<file path="src/rtl/weight_pkg.sv">
// Shared constants, types and LFSR step function for the weight initialiser.
// Network shape: 30 inputs x 5 hidden + 5 hidden x 3 outputs = 165 weights.
package weight_pkg;

  localparam int N_IN        = 30;
  localparam int N_HID       = 5;
  localparam int N_OUT       = 3;
  localparam int NUM_WEIGHTS = N_IN * N_HID + N_HID * N_OUT;
  localparam int WIDTH       = 10;
  localparam int ADDR_W      = 8;

  localparam logic [15:0] LFSR_MASK = 16'hB400;

  typedef logic signed [WIDTH-1:0] weight_t;

  typedef enum logic [1:0] {
    IDLE,
    WRITE,
    VERIFY,
    DONE
  } state_t;

  // One step of the right-shifting Galois LFSR.
  function automatic logic [15:0] lfsr_next(input logic [15:0] l);
    return (l >> 1) ^ (l[0] ? LFSR_MASK : 16'h0000);
  endfunction

endpackage

</file>
<file path="src/rtl/weight_init_seq_if.sv">
// Write/read port of the weight RAM. The sequencer is the master; the RAM is
// the slave and returns Q one cycle after Address is presented.
interface weight_init_seq_if #(
  parameter int WIDTH  = weight_pkg::WIDTH,
  parameter int ADDR_W = weight_pkg::ADDR_W
);

  logic signed [WIDTH-1:0] D;
  logic [ADDR_W-1:0]       Address;
  logic                    WE;
  logic signed [WIDTH-1:0] Q;

  modport master (output D, output Address, output WE, input Q);
  modport slave  (input D, input Address, input WE, output Q);

endinterface

</file>
<file path="src/rtl/weight_lfsr.sv">
// 16-bit Galois LFSR with seed on reset, parallel load and step enable.
// Used once for weight generation and, with readback enabled, as the replay copy.
module weight_lfsr
  import weight_pkg::*;
#(
  parameter logic [15:0] SEED = 16'hACE1
) (
  input  logic        Clock,
  input  logic        Rst,
  input  logic        load,
  input  logic [15:0] load_val,
  input  logic        step,
  output logic [15:0] state
);

  // Load has priority over step; only Rst restores the seed.
  always_ff @(posedge Clock or posedge Rst) begin
    // NOTE: sequential state uses <= so every flop samples pre-edge values.
    if (Rst)       state <= SEED;
    else if (load) state <= load_val;
    else if (step) state <= lfsr_next(state);
  end

endmodule

</file>
<file path="src/rtl/weight_init_seq.sv">
// Weight RAM initialiser: on Start, writes NUM_WEIGHTS pseudo-random signed
// weights to consecutive addresses, one per clock.
// Optional macro WEIGHT_READBACK_EN adds a VERIFY pass that reads every entry
// back and raises a sticky Error on any mismatch.
module weight_init_seq #(
  parameter int          NUM_WEIGHTS = weight_pkg::NUM_WEIGHTS,
  parameter int          WIDTH       = weight_pkg::WIDTH,
  parameter int          ADDR_W      = weight_pkg::ADDR_W,
  parameter logic [15:0] SEED        = 16'hACE1,
  parameter int          SCALE_SHIFT = 2
) (
  input  logic              Clock,
  input  logic              Rst,
  input  logic              Start,
  weight_init_seq_if.master ram,
  output logic              Busy,
  output logic              Done,
  output logic              Error
);

  import weight_pkg::*;

  localparam logic [ADDR_W-1:0] LAST_ADDR = ADDR_W'(NUM_WEIGHTS - 1);

  state_t                  state_q, state_d;
  logic [ADDR_W-1:0]       addr_q;
  logic signed [WIDTH-1:0] d_q;
  logic [15:0]             lfsr_q;
  logic                    accept;
  logic                    wr_step;
  logic                    last_addr;
  logic signed [WIDTH-1:0] raw_w;
  logic signed [WIDTH-1:0] weight;

  assign raw_w     = lfsr_q[WIDTH-1:0];
  assign weight    = raw_w >>> SCALE_SHIFT;
  assign last_addr = (addr_q == LAST_ADDR);

  weight_lfsr #(.SEED(SEED)) u_lfsr (
    .Clock    (Clock),
    .Rst      (Rst),
    .load     (1'b0),
    .load_val (16'h0000),
    .step     (wr_step),
    .state    (lfsr_q)
  );

`ifdef WEIGHT_READBACK_EN
  logic [15:0]             replay_q;
  logic signed [WIDTH-1:0] replay_raw;
  logic signed [WIDTH-1:0] replay_w;
  logic signed [WIDTH-1:0] exp_q;
  logic                    v_step;
  logic                    tail_q;
  logic                    cmp_vld_q;
  logic                    err_q;

  assign replay_raw = replay_q[WIDTH-1:0];
  assign replay_w   = replay_raw >>> SCALE_SHIFT;

  // Snapshot of the generator taken at Start, replayed during VERIFY.
  weight_lfsr #(.SEED(SEED)) u_replay (
    .Clock    (Clock),
    .Rst      (Rst),
    .load     (accept),
    .load_val (lfsr_q),
    .step     (v_step),
    .state    (replay_q)
  );
`endif

  // State register.
  always_ff @(posedge Clock or posedge Rst) begin
    if (Rst) state_q <= IDLE;
    else     state_q <= state_d;
  end

  // Next-state decode and per-state strobes.
  always_comb begin
    // NOTE: every output gets a default first so no path infers a latch.
    state_d = state_q;
    accept  = 1'b0;
    wr_step = 1'b0;
    ram.WE  = 1'b0;
    Busy    = 1'b0;
    Done    = 1'b0;
`ifdef WEIGHT_READBACK_EN
    v_step  = 1'b0;
`endif
    case (state_q)
      IDLE: begin
        if (Start) begin
          accept  = 1'b1;
          wr_step = 1'b1;
          state_d = WRITE;
        end
      end
      WRITE: begin
        ram.WE = 1'b1;
        Busy   = 1'b1;
        if (last_addr) begin
`ifdef WEIGHT_READBACK_EN
          state_d = VERIFY;
`else
          state_d = DONE;
`endif
        end else begin
          wr_step = 1'b1;
        end
      end
      VERIFY: begin
`ifdef WEIGHT_READBACK_EN
        Busy   = 1'b1;
        v_step = !tail_q;
        if (tail_q) state_d = DONE;
`else
        state_d = IDLE;
`endif
      end
      DONE: begin
        Done = 1'b1;
        if (Start) begin
          accept  = 1'b1;
          wr_step = 1'b1;
          state_d = WRITE;
        end
      end
      default: state_d = IDLE;
    endcase
  end

  // Address counter and weight register; both hold outside active phases.
  always_ff @(posedge Clock or posedge Rst) begin
    if (Rst) begin
      addr_q <= '0;
      d_q    <= '0;
    end else if (accept) begin
      addr_q <= '0;
      d_q    <= weight;
    end else if (state_q == WRITE) begin
      if (!last_addr) begin
        addr_q <= addr_q + ADDR_W'(1);
        d_q    <= weight;
      end
`ifdef WEIGHT_READBACK_EN
      else begin
        addr_q <= '0;
      end
    end else if (state_q == VERIFY && !tail_q && !last_addr) begin
      addr_q <= addr_q + ADDR_W'(1);
`endif
    end
  end

  assign ram.D       = d_q;
  assign ram.Address = addr_q;

`ifdef WEIGHT_READBACK_EN
  // Readback compare: Q for address k arrives the cycle after Address=k,
  // so the expected weight is staged one cycle in exp_q.
  always_ff @(posedge Clock or posedge Rst) begin
    if (Rst) begin
      exp_q     <= '0;
      tail_q    <= 1'b0;
      cmp_vld_q <= 1'b0;
      err_q     <= 1'b0;
    end else if (accept) begin
      tail_q    <= 1'b0;
      cmp_vld_q <= 1'b0;
      err_q     <= 1'b0;
    end else if (state_q == VERIFY) begin
      if (cmp_vld_q && (ram.Q != exp_q)) err_q <= 1'b1;
      if (!tail_q) begin
        exp_q     <= replay_w;
        cmp_vld_q <= 1'b1;
        if (last_addr) tail_q <= 1'b1;
      end
    end
  end

  assign Error = err_q;
`else
  logic unused_q;
  assign unused_q = ^ram.Q;
  assign Error    = 1'b0;
`endif

endmodule

</file>
<file path="src/flat_wrapper.sv">
// flat-port wrapper written by rule: the top's interface ports become plain ports
module weight_init_seq_flat import weight_pkg::*;
#(
  parameter int          NUM_WEIGHTS = weight_pkg::NUM_WEIGHTS,
  parameter int          WIDTH       = weight_pkg::WIDTH,
  parameter int          ADDR_W      = weight_pkg::ADDR_W,
  parameter logic [15:0] SEED        = 16'hACE1,
  parameter int          SCALE_SHIFT = 2
)
  (Clock, Rst, Start, Busy, Done, Error, ram_D, ram_Address, ram_WE, ram_Q);
  weight_init_seq_if #(.WIDTH(WIDTH), .ADDR_W(ADDR_W)) ram_i ();
  input  logic Clock;
  input  logic Rst;
  input  logic Start;
  output logic Busy;
  output logic Done;
  output logic Error;
  output wire logic [$bits(ram_i.D)-1:0] ram_D;
  output wire logic [$bits(ram_i.Address)-1:0] ram_Address;
  output wire logic [$bits(ram_i.WE)-1:0] ram_WE;
  input wire logic [$bits(ram_i.Q)-1:0] ram_Q;
  assign ram_D = ram_i.D;
  assign ram_Address = ram_i.Address;
  assign ram_WE = ram_i.WE;
  assign ram_i.Q = ram_Q;
  weight_init_seq #(.NUM_WEIGHTS(NUM_WEIGHTS), .WIDTH(WIDTH), .ADDR_W(ADDR_W), .SEED(SEED), .SCALE_SHIFT(SCALE_SHIFT)) u_core (.Clock(Clock), .Rst(Rst), .Start(Start), .ram(ram_i), .Busy(Busy), .Done(Done), .Error(Error));
endmodule
</file>
<file path="config.mk">
export PLATFORM = ihp-sg13g2
export DESIGN_NAME = weight_init_seq_flat
export DESIGN_NICKNAME = d
export VERILOG_FILES = /design/src/rtl/weight_pkg.sv /design/src/rtl/weight_init_seq_if.sv /design/src/rtl/weight_lfsr.sv /design/src/rtl/weight_init_seq.sv /design/src/flat_wrapper.sv
export SDC_FILE = /design/constraint.sdc
export NUM_CORES = 1
export LEC_CHECK = 0
export BUFFER_PORTS_ARGS = -buffer_cell sg13g2_buf_2
export CAP_MARGIN = 15
export CORE_MARGIN = 25
export CORE_UTILIZATION = 30
export CTS_BUF_LIST = sg13g2_buf_4
export CTS_CLUSTER_DIAMETER = 120
export DETAILED_ROUTE_END_ITERATION = 10
export PLACE_DENSITY = 0.52
export SLEW_MARGIN = 25
export SYNTH_ARGS = -nofsm -noshare
export SYNTH_HDL_FRONTEND = slang
export SYNTH_SLANG_ARGS = --single-unit
</file>
<file path="constraint.sdc">
create_clock -name Clock -period 1.7 [get_ports Clock]
set_clock_uncertainty 0.2 [all_clocks]
set_input_delay 0.34 -clock Clock [delete_from_list [all_inputs] [get_ports Clock]]
set_output_delay 0.34 -clock Clock [all_outputs]
set_load 0.01 [all_outputs]
</file>
# [Word level (Yosys, flattened, before mapping)]
# Cells that the tools add are included.
[classes] add_sub_neg=1 n_eq_ne=7 n_mux=16 bitwise=1 reduce_logical=5
[ops] operator="2-to-1 mux 10 bit" n=3
[ops] operator="2-to-1 mux 8 bit" n=3
[ops] operator="2-to-1 mux 16 bit" n=1
[ops] operator="XOR 15 x 16 -> 16 bit" n=1
[ops] operator="adder 8 x 1 -> 8 bit, second input constant" n=1
[ops] operator="== test 8 bit, second input constant" n=1
[ops] operator="inequality test 2 x 1 -> 1 bit, second input constant" n=3
[ops] operator="case mux 2 bit (3 select lines)" n=1
[ops] operator="2-to-1 mux 1 bit" n=5
[ops] operator="== test 2 bit, second input constant" n=2
[ops] operator="2-to-1 mux 2 bit" n=2
[ops] operator="AND reduction 2 bit" n=2
[ops] operator="== test 2 x 1 -> 1 bit, second input constant" n=1
[ops] operator="zero test 2 bit" n=1
[ops] operator="case mux 1 bit (2 select lines)" n=1
[ops] operator="nonzero test 2 bit" n=1
[ops] operator="OR reduction 2 bit" n=1
[totals] reg_bits=36 input_bits=13 out_inout_bits=22 wordCells=34

# [Logic depth before layout (Yosys ltp)]
# Gate-level depths: netlist of run 1.
[depth] depth_word=5 mapped_depth=6 ltp_nobuf=5

# [By module]
# Synthesis of run 1 repeated with hierarchy kept, for this count alone.
[hier_totals] hier_cells=172 area_unflattened_um2=3109.8
[by_module_without_submodules] mod="weight_lfsr" instances=1 cells_each=93 area_each_um2=1565.8 seq_area_each_um2=783.8
[by_module_without_submodules] mod="weight_init_seq" instances=1 cells_each=79 area_each_um2=1544.1 seq_area_each_um2=881.8

# [Worst setup path after synthesis of run 1]
# No wires, ideal clock.
[synth_path] path_type="flip-flop to flip-flop" from="reg u_core.addr_q[2], in the netlist u_core.ram.Address[2]" to="reg u_core.u_lfsr.state[15]" setup_ns=0.119 arrival_time_ns=0.920 t_required_ns=1.381 setup_slack_ns=0.461 path_stages_with_launch=6 path_buffers=1 period_less_slack_ns=1.239 cell_sequence="dfrbpq_1 -> nor2b_1 -> nand4_1 -> a21o_2 -> buf_8 -> mux2_1"
[synth_via] elab_chain_cells=3
[synth_lines] element="start, declared" line="weight_init_seq.sv:26" source="logic [ADDR_W-1:0] addr_q;"
[synth_lines] element="start signal, assigned" line="weight_init_seq.sv:142" source="addr_q <= addr_q + ADDR_W'(1);"
[synth_lines] element="== test 8 bit" line="weight_init_seq.sv:37" source="assign last_addr = (addr_q == LAST_ADDR);"
[synth_lines] element="2-to-1 mux 1 bit" line="weight_init_seq.sv:101" source="if (last_addr) begin"
[synth_lines] element="case mux 1 bit (2 select lines)" line="weight_init_seq.sv:90" source="case (state_q)"
[synth_lines] element="end signal, assigned" line="weight_lfsr.sv:20" source="else if (load) state <= load_val;"
[synth_lines] element="end signal, assigned" line="weight_lfsr.sv:21" source="else if (step) state <= lfsr_next(state);"
[synth_lines] element="end, declared" line="weight_lfsr.sv:13" source="output logic [15:0] state"
# No other way between the ends.
# A chain may end at the register's enable or synchronous reset.

# [Final worst setup path of run 1]
[layout_path] from="reg u_core.addr_q[2], in the netlist u_core.ram.Address[2]" to="reg u_core.addr_q[0], in the netlist u_core.ram.Address[0]"
[layout_via] elab_chain_cells=3
[layout_lines] element="== test 8 bit" line="weight_init_seq.sv:37"
[layout_lines] element="inequality test 2 x 1 -> 1 bit (no line)"
[layout_lines] element="AND reduction 2 bit (no line)"
# No other way between the ends.

==> impl_results.md, run 1 <==
- Syn_area_per_cell: 20.6 um^2
- Hold depth: 1
- Finished Layout Cells: 150
- CTS tree: done
- Crit path time final: 1420 ps
- Layout area overhead: 12.7%
- Max-fanout violation count: 0
- Total Wirelength: 3.89 mm
- Seq/Total Area, Yosys: 0.586
- Routed len/inst: 25.9 um
- H-tree depth: 3
- Synthesized net count: 131
- Placer Congestion: 0.509
- Hold-fix buffers at CTS: 0
- Peak supply drop: 4.81 mV
- CP startpoint kind: register
- Mapped Area: 2430 um^2
- Final setup violation count: 0
- Syn Inst Count: 118
- Most frequent cells in the layout: 29 x dfrbpq_1, 23 x buf_2, 19 x mux2_1, 17 x inv_1, 11 x buf_4
- Synthesis-stage register bit count: 29
- N_taps: 0
- Leakage: 327 nW
- Starting Density: 0.313
- Max Slew Vio Count: 0
- Number of global-route vias before repair: 934
- Antenna Cells: 0
- Gates resized, CTS repair: 0
- Nets: 162
- Netlist cell types: 23
- Input/output buffers: 23
- Clk slew on worst S/H paths: 40 ps
- Max clock buf depth: 2
- Largest net degree at the start of global routing: 9
- Core ar.: 7760 um^2
- Worst skew pair latency: 220 ps
- Setup_tns: 0 ps
- First-pass GRT wire length: 5.98 mm
- Top-Level Pins: 35
- Part of the cycle the worst path needs: 0.835
- FF-to-FF path depth: 6
- Most common cell after layout, fill and taps aside: dfrbpq_1
- Worst-Margin Slew: 219 ps
- Root Buffer: buf_4
- Kind of critical path: reg2reg
- Max Cap Violations: 0
- Chip width: 140 um
- Initial antenna violation count: 0
- Crit Path Max Fanout: 8
- DR vias/cell: 5.35
- Layout cell share with drive strength beyond 1: 0.240
- Outcome: complete, no violations
- Pwr dens: 914 nW/um^2
- Drc violations: 0
- GRT overflow: 0
- Drt pass-1 iters: 2
- RSZ-0062 raised after global routing: false
- Post-CTS setup buffers: 0
- Final Hold Viols: 0
- Antenna Nets Post-Route: 0
- Area share of the largest cell type after synthesis: 0.586
- Worst EP required: 1590 ps
- HPWL after DPL: 2.91 mm
- Placed cell count: 138
- CTS sink count: 29
- CTS Buf Count: 9
- Syn. warnings: 1
- Max Fclk: 705 MHz
- Routed vias: 802
- Die Ht: 140 um
- Crit. End Element: register
- Total track usage: 0.0296
- DR iter-0 viols: 48
- Die area: 19,600 um^2
- Site Rows: 23
- Top cells by area, synth: dfrbpq_1 59%, mux2_1 14%, inv_1 3.1%
- Min-Delay Path Class: reg2reg
- Synth area leader: dfrbpq_1
- Arr. time, crit path: 1310 ps
- Relative slew slack: 0.913
## layout make-up
type                    count  area (um^2)
fillers                   507         5030
clock inverters             3         16.3
tie cells                   1         7.26
inverters                  14         76.2
clock buffers               9          131
repair buffers             32          288
multi-input cells          62          795
flip-flops and latches     29         1420
## report_power, final
group	total (mW)	switching, mW	internal (mW)
registers	1.54	0.173	1.37
logic	0.593	0.242	0.350
clock network	0.369	0.170	0.198
total	2.50	0.585	1.92
## worst max-delay path: stages (launching register included)
cell,delay [ps]
dfrbpq_1,250
nor2b_1,130
nand4_1,180
a21o_2,260
buf_4,130
buf_1,70
o21ai_1,70
## path summary, 6_finish.rpt
check | startpoint | end | slack (ps)
worst max register to register | u_core.ram.Address[2]$_DFFE_PP0P_ | u_core.ram.Address[0]$_DFFE_PP0P_ | 280
worst min-delay path | u_core.u_lfsr.state[9]$_DFFE_PP0P_ | u_core.u_lfsr.state[8]$_DFFE_PP0P_ | 120
worst max-delay path | u_core.ram.Address[2]$_DFFE_PP0P_ | u_core.ram.Address[0]$_DFFE_PP0P_ | 280
min in group asynchronous | Rst | u_core.ram.Address[1]$_DFFE_PP0P_ | 200
max in group asynchronous | Rst | u_core.u_lfsr.state[2]$_DFFE_PP0P_ | 810
worst min register to register | u_core.u_lfsr.state[9]$_DFFE_PP0P_ | u_core.u_lfsr.state[8]$_DFFE_PP0P_ | 120
## per-layer routing
layer	routed length, um	track usage	vias up	share of wire
Metal5	0	0	-	0
Metal3	1830	0.0504	2	0.47
Metal1	-	-	459	-
Metal2	2060	0.0702	341	0.53
Metal4	10	0	0	0.0026
## flip-flops by register name, indices dropped and copies added, names as in the netlist
| register | flops |
|---|---|
| u_core.ram.D | 3 |
| u_core.state_q | 2 |
| u_core.ram.Address | 8 |
| u_core.u_lfsr.state | 16 |
## synthesized netlist by cell type
library cell	number
a21o_1	2
a21o_2	1
and2_1	2
and3_1	1
buf_1	9
buf_4	1
buf_8	2
dfrbpq_1	29
inv_1	14
mux2_1	19
nand2_1	3
nand2b_1	2
nand2b_2	1
nand3_1	1
nand4_1	3
nor2_1	8
nor2b_1	3
nor3_1	3
nor4_1	2
o21ai_1	2
tielo	1
xnor2_1	5
xor2_1	4
## per-stage QoR
stage               hold slack (ps)  worst slack (ps)  cell area [um^2]   util  power [mW]
floorplan                      91.5               452              2430      -        1.93
global placement                106               258              2590  0.333        2.15
detailed placement              107               284              2590  0.333        2.16
CTS                             120               263              2730  0.352        2.54
global route                    121               193              2730  0.352        2.65
finish                          119               281              2730  0.352        2.50
## cells by family after synthesis
kind of cell / synth area share
AOI/OAI and AO/OA: 0.0239
xor gates and xnor gates: 0.0539
buffers and inverters: 0.0838
DFF: 0.586
muxes: 0.142
other: 0.00299
and+or+nand+nor: 0.108
Power figures use the tool's default switching activity.
==> run 2, diff against run 1 <==
clock period = 1.44 ns   (was 1.7 ns; I/O delays follow)
==> impl_results.md, run 2 (synthesized netlist as in run 1, its figures left out) <==
- Crit. End Element: register
- Worst EP required: 1340 ps
- Antenna Cells: 0
- RSZ-0062 raised after global routing: false
- Metal3 wire len: 1.91 mm
- Chip width: 140 um
- Number of global-route vias before repair: 970
- Top-Level Pins: 35
- Final setup violation count: 0
- Max Fclk: 756 MHz
- Finished Layout Cells: 154
- Most common cell after layout, fill and taps aside: dfrbpq_1
- DR vias/cell: 5.42
- Worst slack at placement: 117 ps
- Max-fanout violation count: 0
- Core ar.: 7760 um^2
- Setup_tns: 0 ps
- Placed cell count: 141
- CTS tree: done
- Pint: 2.27 mW
- Site Rows: 23
- Crit path time final: 1320 ps
- Most frequent cells in the layout: 29 x dfrbpq_1, 26 x buf_2, 19 x mux2_1, 17 x inv_1, 10 x buf_4
- Outcome: complete, no violations
- Die area: 19,600 um^2
- First-pass GRT wire length: 6.54 mm
- Clk pwr share: 0.144
- Largest net degree at the start of global routing: 9
- Most flops, register: u_core.u_lfsr.state
- Part of the cycle the worst path needs: 0.919
- Drt pass-1 iters: 4
- N_taps: 0
- Worst skew pair latency: 220 ps
- Input/output buffers: 23
- Combinational power share: 0.254
- Root Buffer: buf_4
- Max clock buf depth: 2
- Clk slew on worst S/H paths: 40 ps
- Pwr dens: 1070 nW/um^2
- H-tree depth: 3
- CTS Buf Count: 9
- Total track usage: 0.0317
- Sequential share of power: 0.603
- Initial antenna violation count: 0
- DRT Metal2 WL: 2.14 mm
- HPWL after DPL: 3.12 mm
- Starting Density: 0.313
- Kind of critical path: reg2reg
- Leakage: 322 nW
- Finished Core Util: 0.360
- Layout area overhead: 15.2%
- Final WS setup: 116 ps
- Routed len/inst: 26.4 um
- Max Slew Vio Count: 0
- Max FFs per register: 16
- Hold-fix buffers at CTS: 0
- Routed vias: 835
- Arr. time, crit path: 1220 ps
- Max Cap Violations: 0
- Die Ht: 140 um
- Min-Delay Path Class: in2reg
- Relative slew slack: 0.920
- Peak supply drop: 3.66 mV
- DR iter-0 viols: 63
- GRT overflow: 0
- NetSw: 702 uW
- Sw frac: 0.236
- Nets: 166
- Total Wirelength: 4.07 mm
- Routed wl Metal4: 22 um
- Drc violations: 0
- Layout cell share with drive strength beyond 1: 0.260
- Antenna Nets Post-Route: 0
- CTS sink count: 29
- Worst-Margin Slew: 201 ps
- CP startpoint kind: register
- Crit Path Max Fanout: 8
- Layout filler cell count: 516
- Placer Congestion: 0.510
- Uppermost layer routed: Metal4
- Final Hold Viols: 0
run 2: changes by cell type in the layout (fill, tap and decap cells not counted):
cell   change
buf_4      -1
buf_8      +2
buf_2      +3
run 2: worst max-delay path: stages (launching register included):
cell and delay [ps]:
dfrbpq_1 220, nor2b_1 130, nand4_1 140, a21o_2 250, buf_4 130, mux2_1 140
run 2: power groups by stage:
stage	clock network [mW]	logic [mW]	registers, mW
global route	0.481	0.854	1.84
global placement	0	0.749	1.80
finish	0.428	0.755	1.79
CTS	0.443	0.773	1.81
floorplan	0	0.474	1.80
detailed placement	0	0.765	1.82
run 2: layout make-up:
class	count	area (um^2)	share of cell area
inverters	14	76.2	0.0273
clock inverters	3	16.3	0.00584
flip-flops and latches	29	1420	0.508
tie cells	1	7.26	0.00260
repair buffers	36	348	0.125
clock buffers	9	131	0.0468
multi-input cells	62	795	0.284
run 2: worst paths after layout:
path	from	end	slack, ps	cells past startpoint
worst max-delay path	u_core.ram.Address[5]$_DFFE_PP0P_	u_core.u_lfsr.state[5]$_DFFE_PP1P_	120	5
min in group asynchronous	Rst	u_core.ram.Address[0]$_DFFE_PP0P_	200	2
worst max register to register	u_core.ram.Address[5]$_DFFE_PP0P_	u_core.u_lfsr.state[5]$_DFFE_PP1P_	120	5
worst min-delay path	Start	u_core.state_q[0]$_DFFE_PP0P_	80	2
max in group asynchronous	Rst	u_core.u_lfsr.state[12]$_DFFE_PP0P_	570	4
worst min register to register	u_core.ram.D[6]$_DFFE_PP0P_	u_core.ram.D[6]$_DFFE_PP0P_	120	1
run 2: stage by stage:
step           total power [mW]  hold WS [ps]  cell area, um^2
2_1_floorplan              2.28          91.5             2430
3_3_place_gp               2.55           105             2640
3_5_place_dp               2.58           108             2640
4_1_cts                    3.02          70.4             2790
5_1_grt                    3.18          64.1             2790
6_report                   2.98          80.6             2790
run 2: layer usage:
| metal | track usage | vias to the layer above |
|---|---|---|
| Metal5 | 0 | - |
| Metal4 | 0 | 0 |
| Metal3 | 0.0530 | 10 |
| Metal2 | 0.0766 | 360 |
| Metal1 | - | 465 |
run 2: repair_timing:
| action | in CTS | in global routing |
|---|---|---|
| pin swaps | 0 | 0 |
| endpoints found under the hold margin | 0 | 0 |
| setup buffers | 1 | 0 |
| setup endpoints to repair | 2 | 2 |
| resized for setup | 0 | 1 |
| gates cloned | 0 | 0 |
==> run 3, diff against run 2 <==
clock period = 1.55 ns   (was 1.44 ns; I/O delays follow)
==> impl_results.md, run 3 (synthesized netlist as in run 1, its figures left out) <==
- Layout area overhead: 13.0%
- Starting Density: 0.313
- Die Ht: 140 um
- CTS tree: done
- Max FFs per register: 16
- Cell Chain, Critical Path: nand2b_2 > inv_1 > buf_1 > buf_2
- Relative slew slack: 0.909
- Crit path time final: 1430 ps
- Crit Path Max Fanout: 7
- CP top delay family: buffers and inverters
- Nets: 163
- Worst slack at placement: 197 ps
- Final Hold Viols: 0
- Drc violations: 0
- N_taps: 0
- Worst-Margin Slew: 229 ps
- Core ar.: 7760 um^2
- Site Rows: 23
- Final setup violation count: 0
- Crit. End Element: primary output
- Worst path slowest cell: dfrbpq_1
- Top-Level Pins: 35
- Chip width: 140 um
- Register area: 1420 um^2
- Setup_tns: 0 ps
- Layout cell share with drive strength beyond 1: 0.238
- CTS sink count: 29
- Antenna Nets Post-Route: 0
- Most common cell after layout, fill and taps aside: dfrbpq_1
- Worst skew pair latency: 220 ps
- Pwr dens: 999 nW/um^2
- Total Wirelength: 3.85 mm
- Root Buffer: buf_4
- DR iter-0 viols: 41
- Max Slew Vio Count: 0
- WP buf/inv: 3
- Initial antenna violation count: 0
- Number of global-route vias before repair: 938
- Max-fanout violation count: 0
- Kind of critical path: reg2out
- Final WS setup: 125 ps
- HPWL after DPL: 3.00 mm
- CTS Buf Count: 9
- H-tree depth: 3
- CP startpoint kind: register
- Multi-input combinational cell area: 795 um^2
- Max clock buf depth: 2
- Placer Congestion: 0.508
- Finished Core Util: 0.353
- Drt pass-1 iters: 4
- Leakage: 326 nW
- Routed vias: 835
- Peak supply drop: 4.35 mV
- Input/output buffers: 23
- Most flops, register: u_core.u_lfsr.state
- RSZ-0062 raised after global routing: false
- Clk slew on worst S/H paths: 40 ps
- Routed len/inst: 25.5 um
- Worst EP required: 1040 ps
- GRT overflow: 0
- Arr. time, crit path: 920 ps
- Most frequent cells in the layout: 29 x dfrbpq_1, 23 x buf_2, 19 x mux2_1, 17 x inv_1, 11 x buf_4
- Largest net degree at the start of global routing: 9
- Max Fclk: 702 MHz
- Max Cap Violations: 0
- Antenna Cells: 0
- DR vias/cell: 5.53
- Min-Delay Path Class: in2reg
- Layout filler cell count: 504
- Total track usage: 0.0297
- Outcome: complete, no violations
- Post-CTS setup buffers: 0
- CP peak stage delay: 220 ps
- Part of the cycle the worst path needs: 0.919
- First-pass GRT wire length: 5.99 mm
- Gates resized, CTS repair: 0
- Hold-fix buffers at CTS: 0
- Die area: 19,600 um^2
==> run 3: cell types whose count changed in the layout (fill, tap and decap cells not counted) <==
cell   delta
buf_2     -3
buf_8     -2
buf_1     +1
buf_4     +1
==> run 3: final timing paths <==
check,from,endpoint,slack [ps],cells after the start
max in group asynchronous,Rst,u_core.u_lfsr.state[2]$_DFFE_PP0P_,620,3
worst max-delay path,u_core.state_q[1]$_DFFE_PP0P_,Busy,120,4
min in group asynchronous,Rst,u_core.ram.Address[1]$_DFFE_PP0P_,230,2
worst min register to register,u_core.u_lfsr.state[9]$_DFFE_PP0P_,u_core.u_lfsr.state[8]$_DFFE_PP0P_,120,1
worst max register to register,u_core.ram.Address[2]$_DFFE_PP0P_,u_core.u_lfsr.state[9]$_DFFE_PP0P_,210,5
worst min-delay path,Start,u_core.state_q[0]$_DFFE_PP0P_,100,2
==> run 3: stage by stage <==
step           std cells  instance area, um^2  power [mW]  hold WS, ps
2_1_floorplan        118                 2430        2.12         91.5
3_3_place_gp         139                 2590        2.35          106
3_5_place_dp         139                 2590        2.38          109
4_1_cts              151                 2740        2.78         87.7
5_1_grt              151                 2740        2.92         81.9
6_report             151                 2740        2.74         99.3
==> run 3: cell type report <==
| class | instances | area share |
|---|---|---|
| multi-input combinational | 62 | 0.290 |
| clock buffer | 9 | 0.0477 |
| clock inverter | 3 | 0.00596 |
| sequential | 29 | 0.518 |
| tie | 1 | 0.00265 |
| timing repair buffer | 33 | 0.108 |
| inverter | 14 | 0.0278 |
==> run 3: power breakdown <==
group / total [mW] / internal, mW / switching, mW
Clock: 0.394 / 0.217 / 0.176
Combinational: 0.660 / 0.385 / 0.276
Sequential: 1.68 / 1.50 / 0.186
==> run 3: routing by layer <==
metal,routed length (um),GRT usage
Metal4,6,0
Metal5,0,0
Metal2,1910,0.0645
Metal3,1930,0.0551
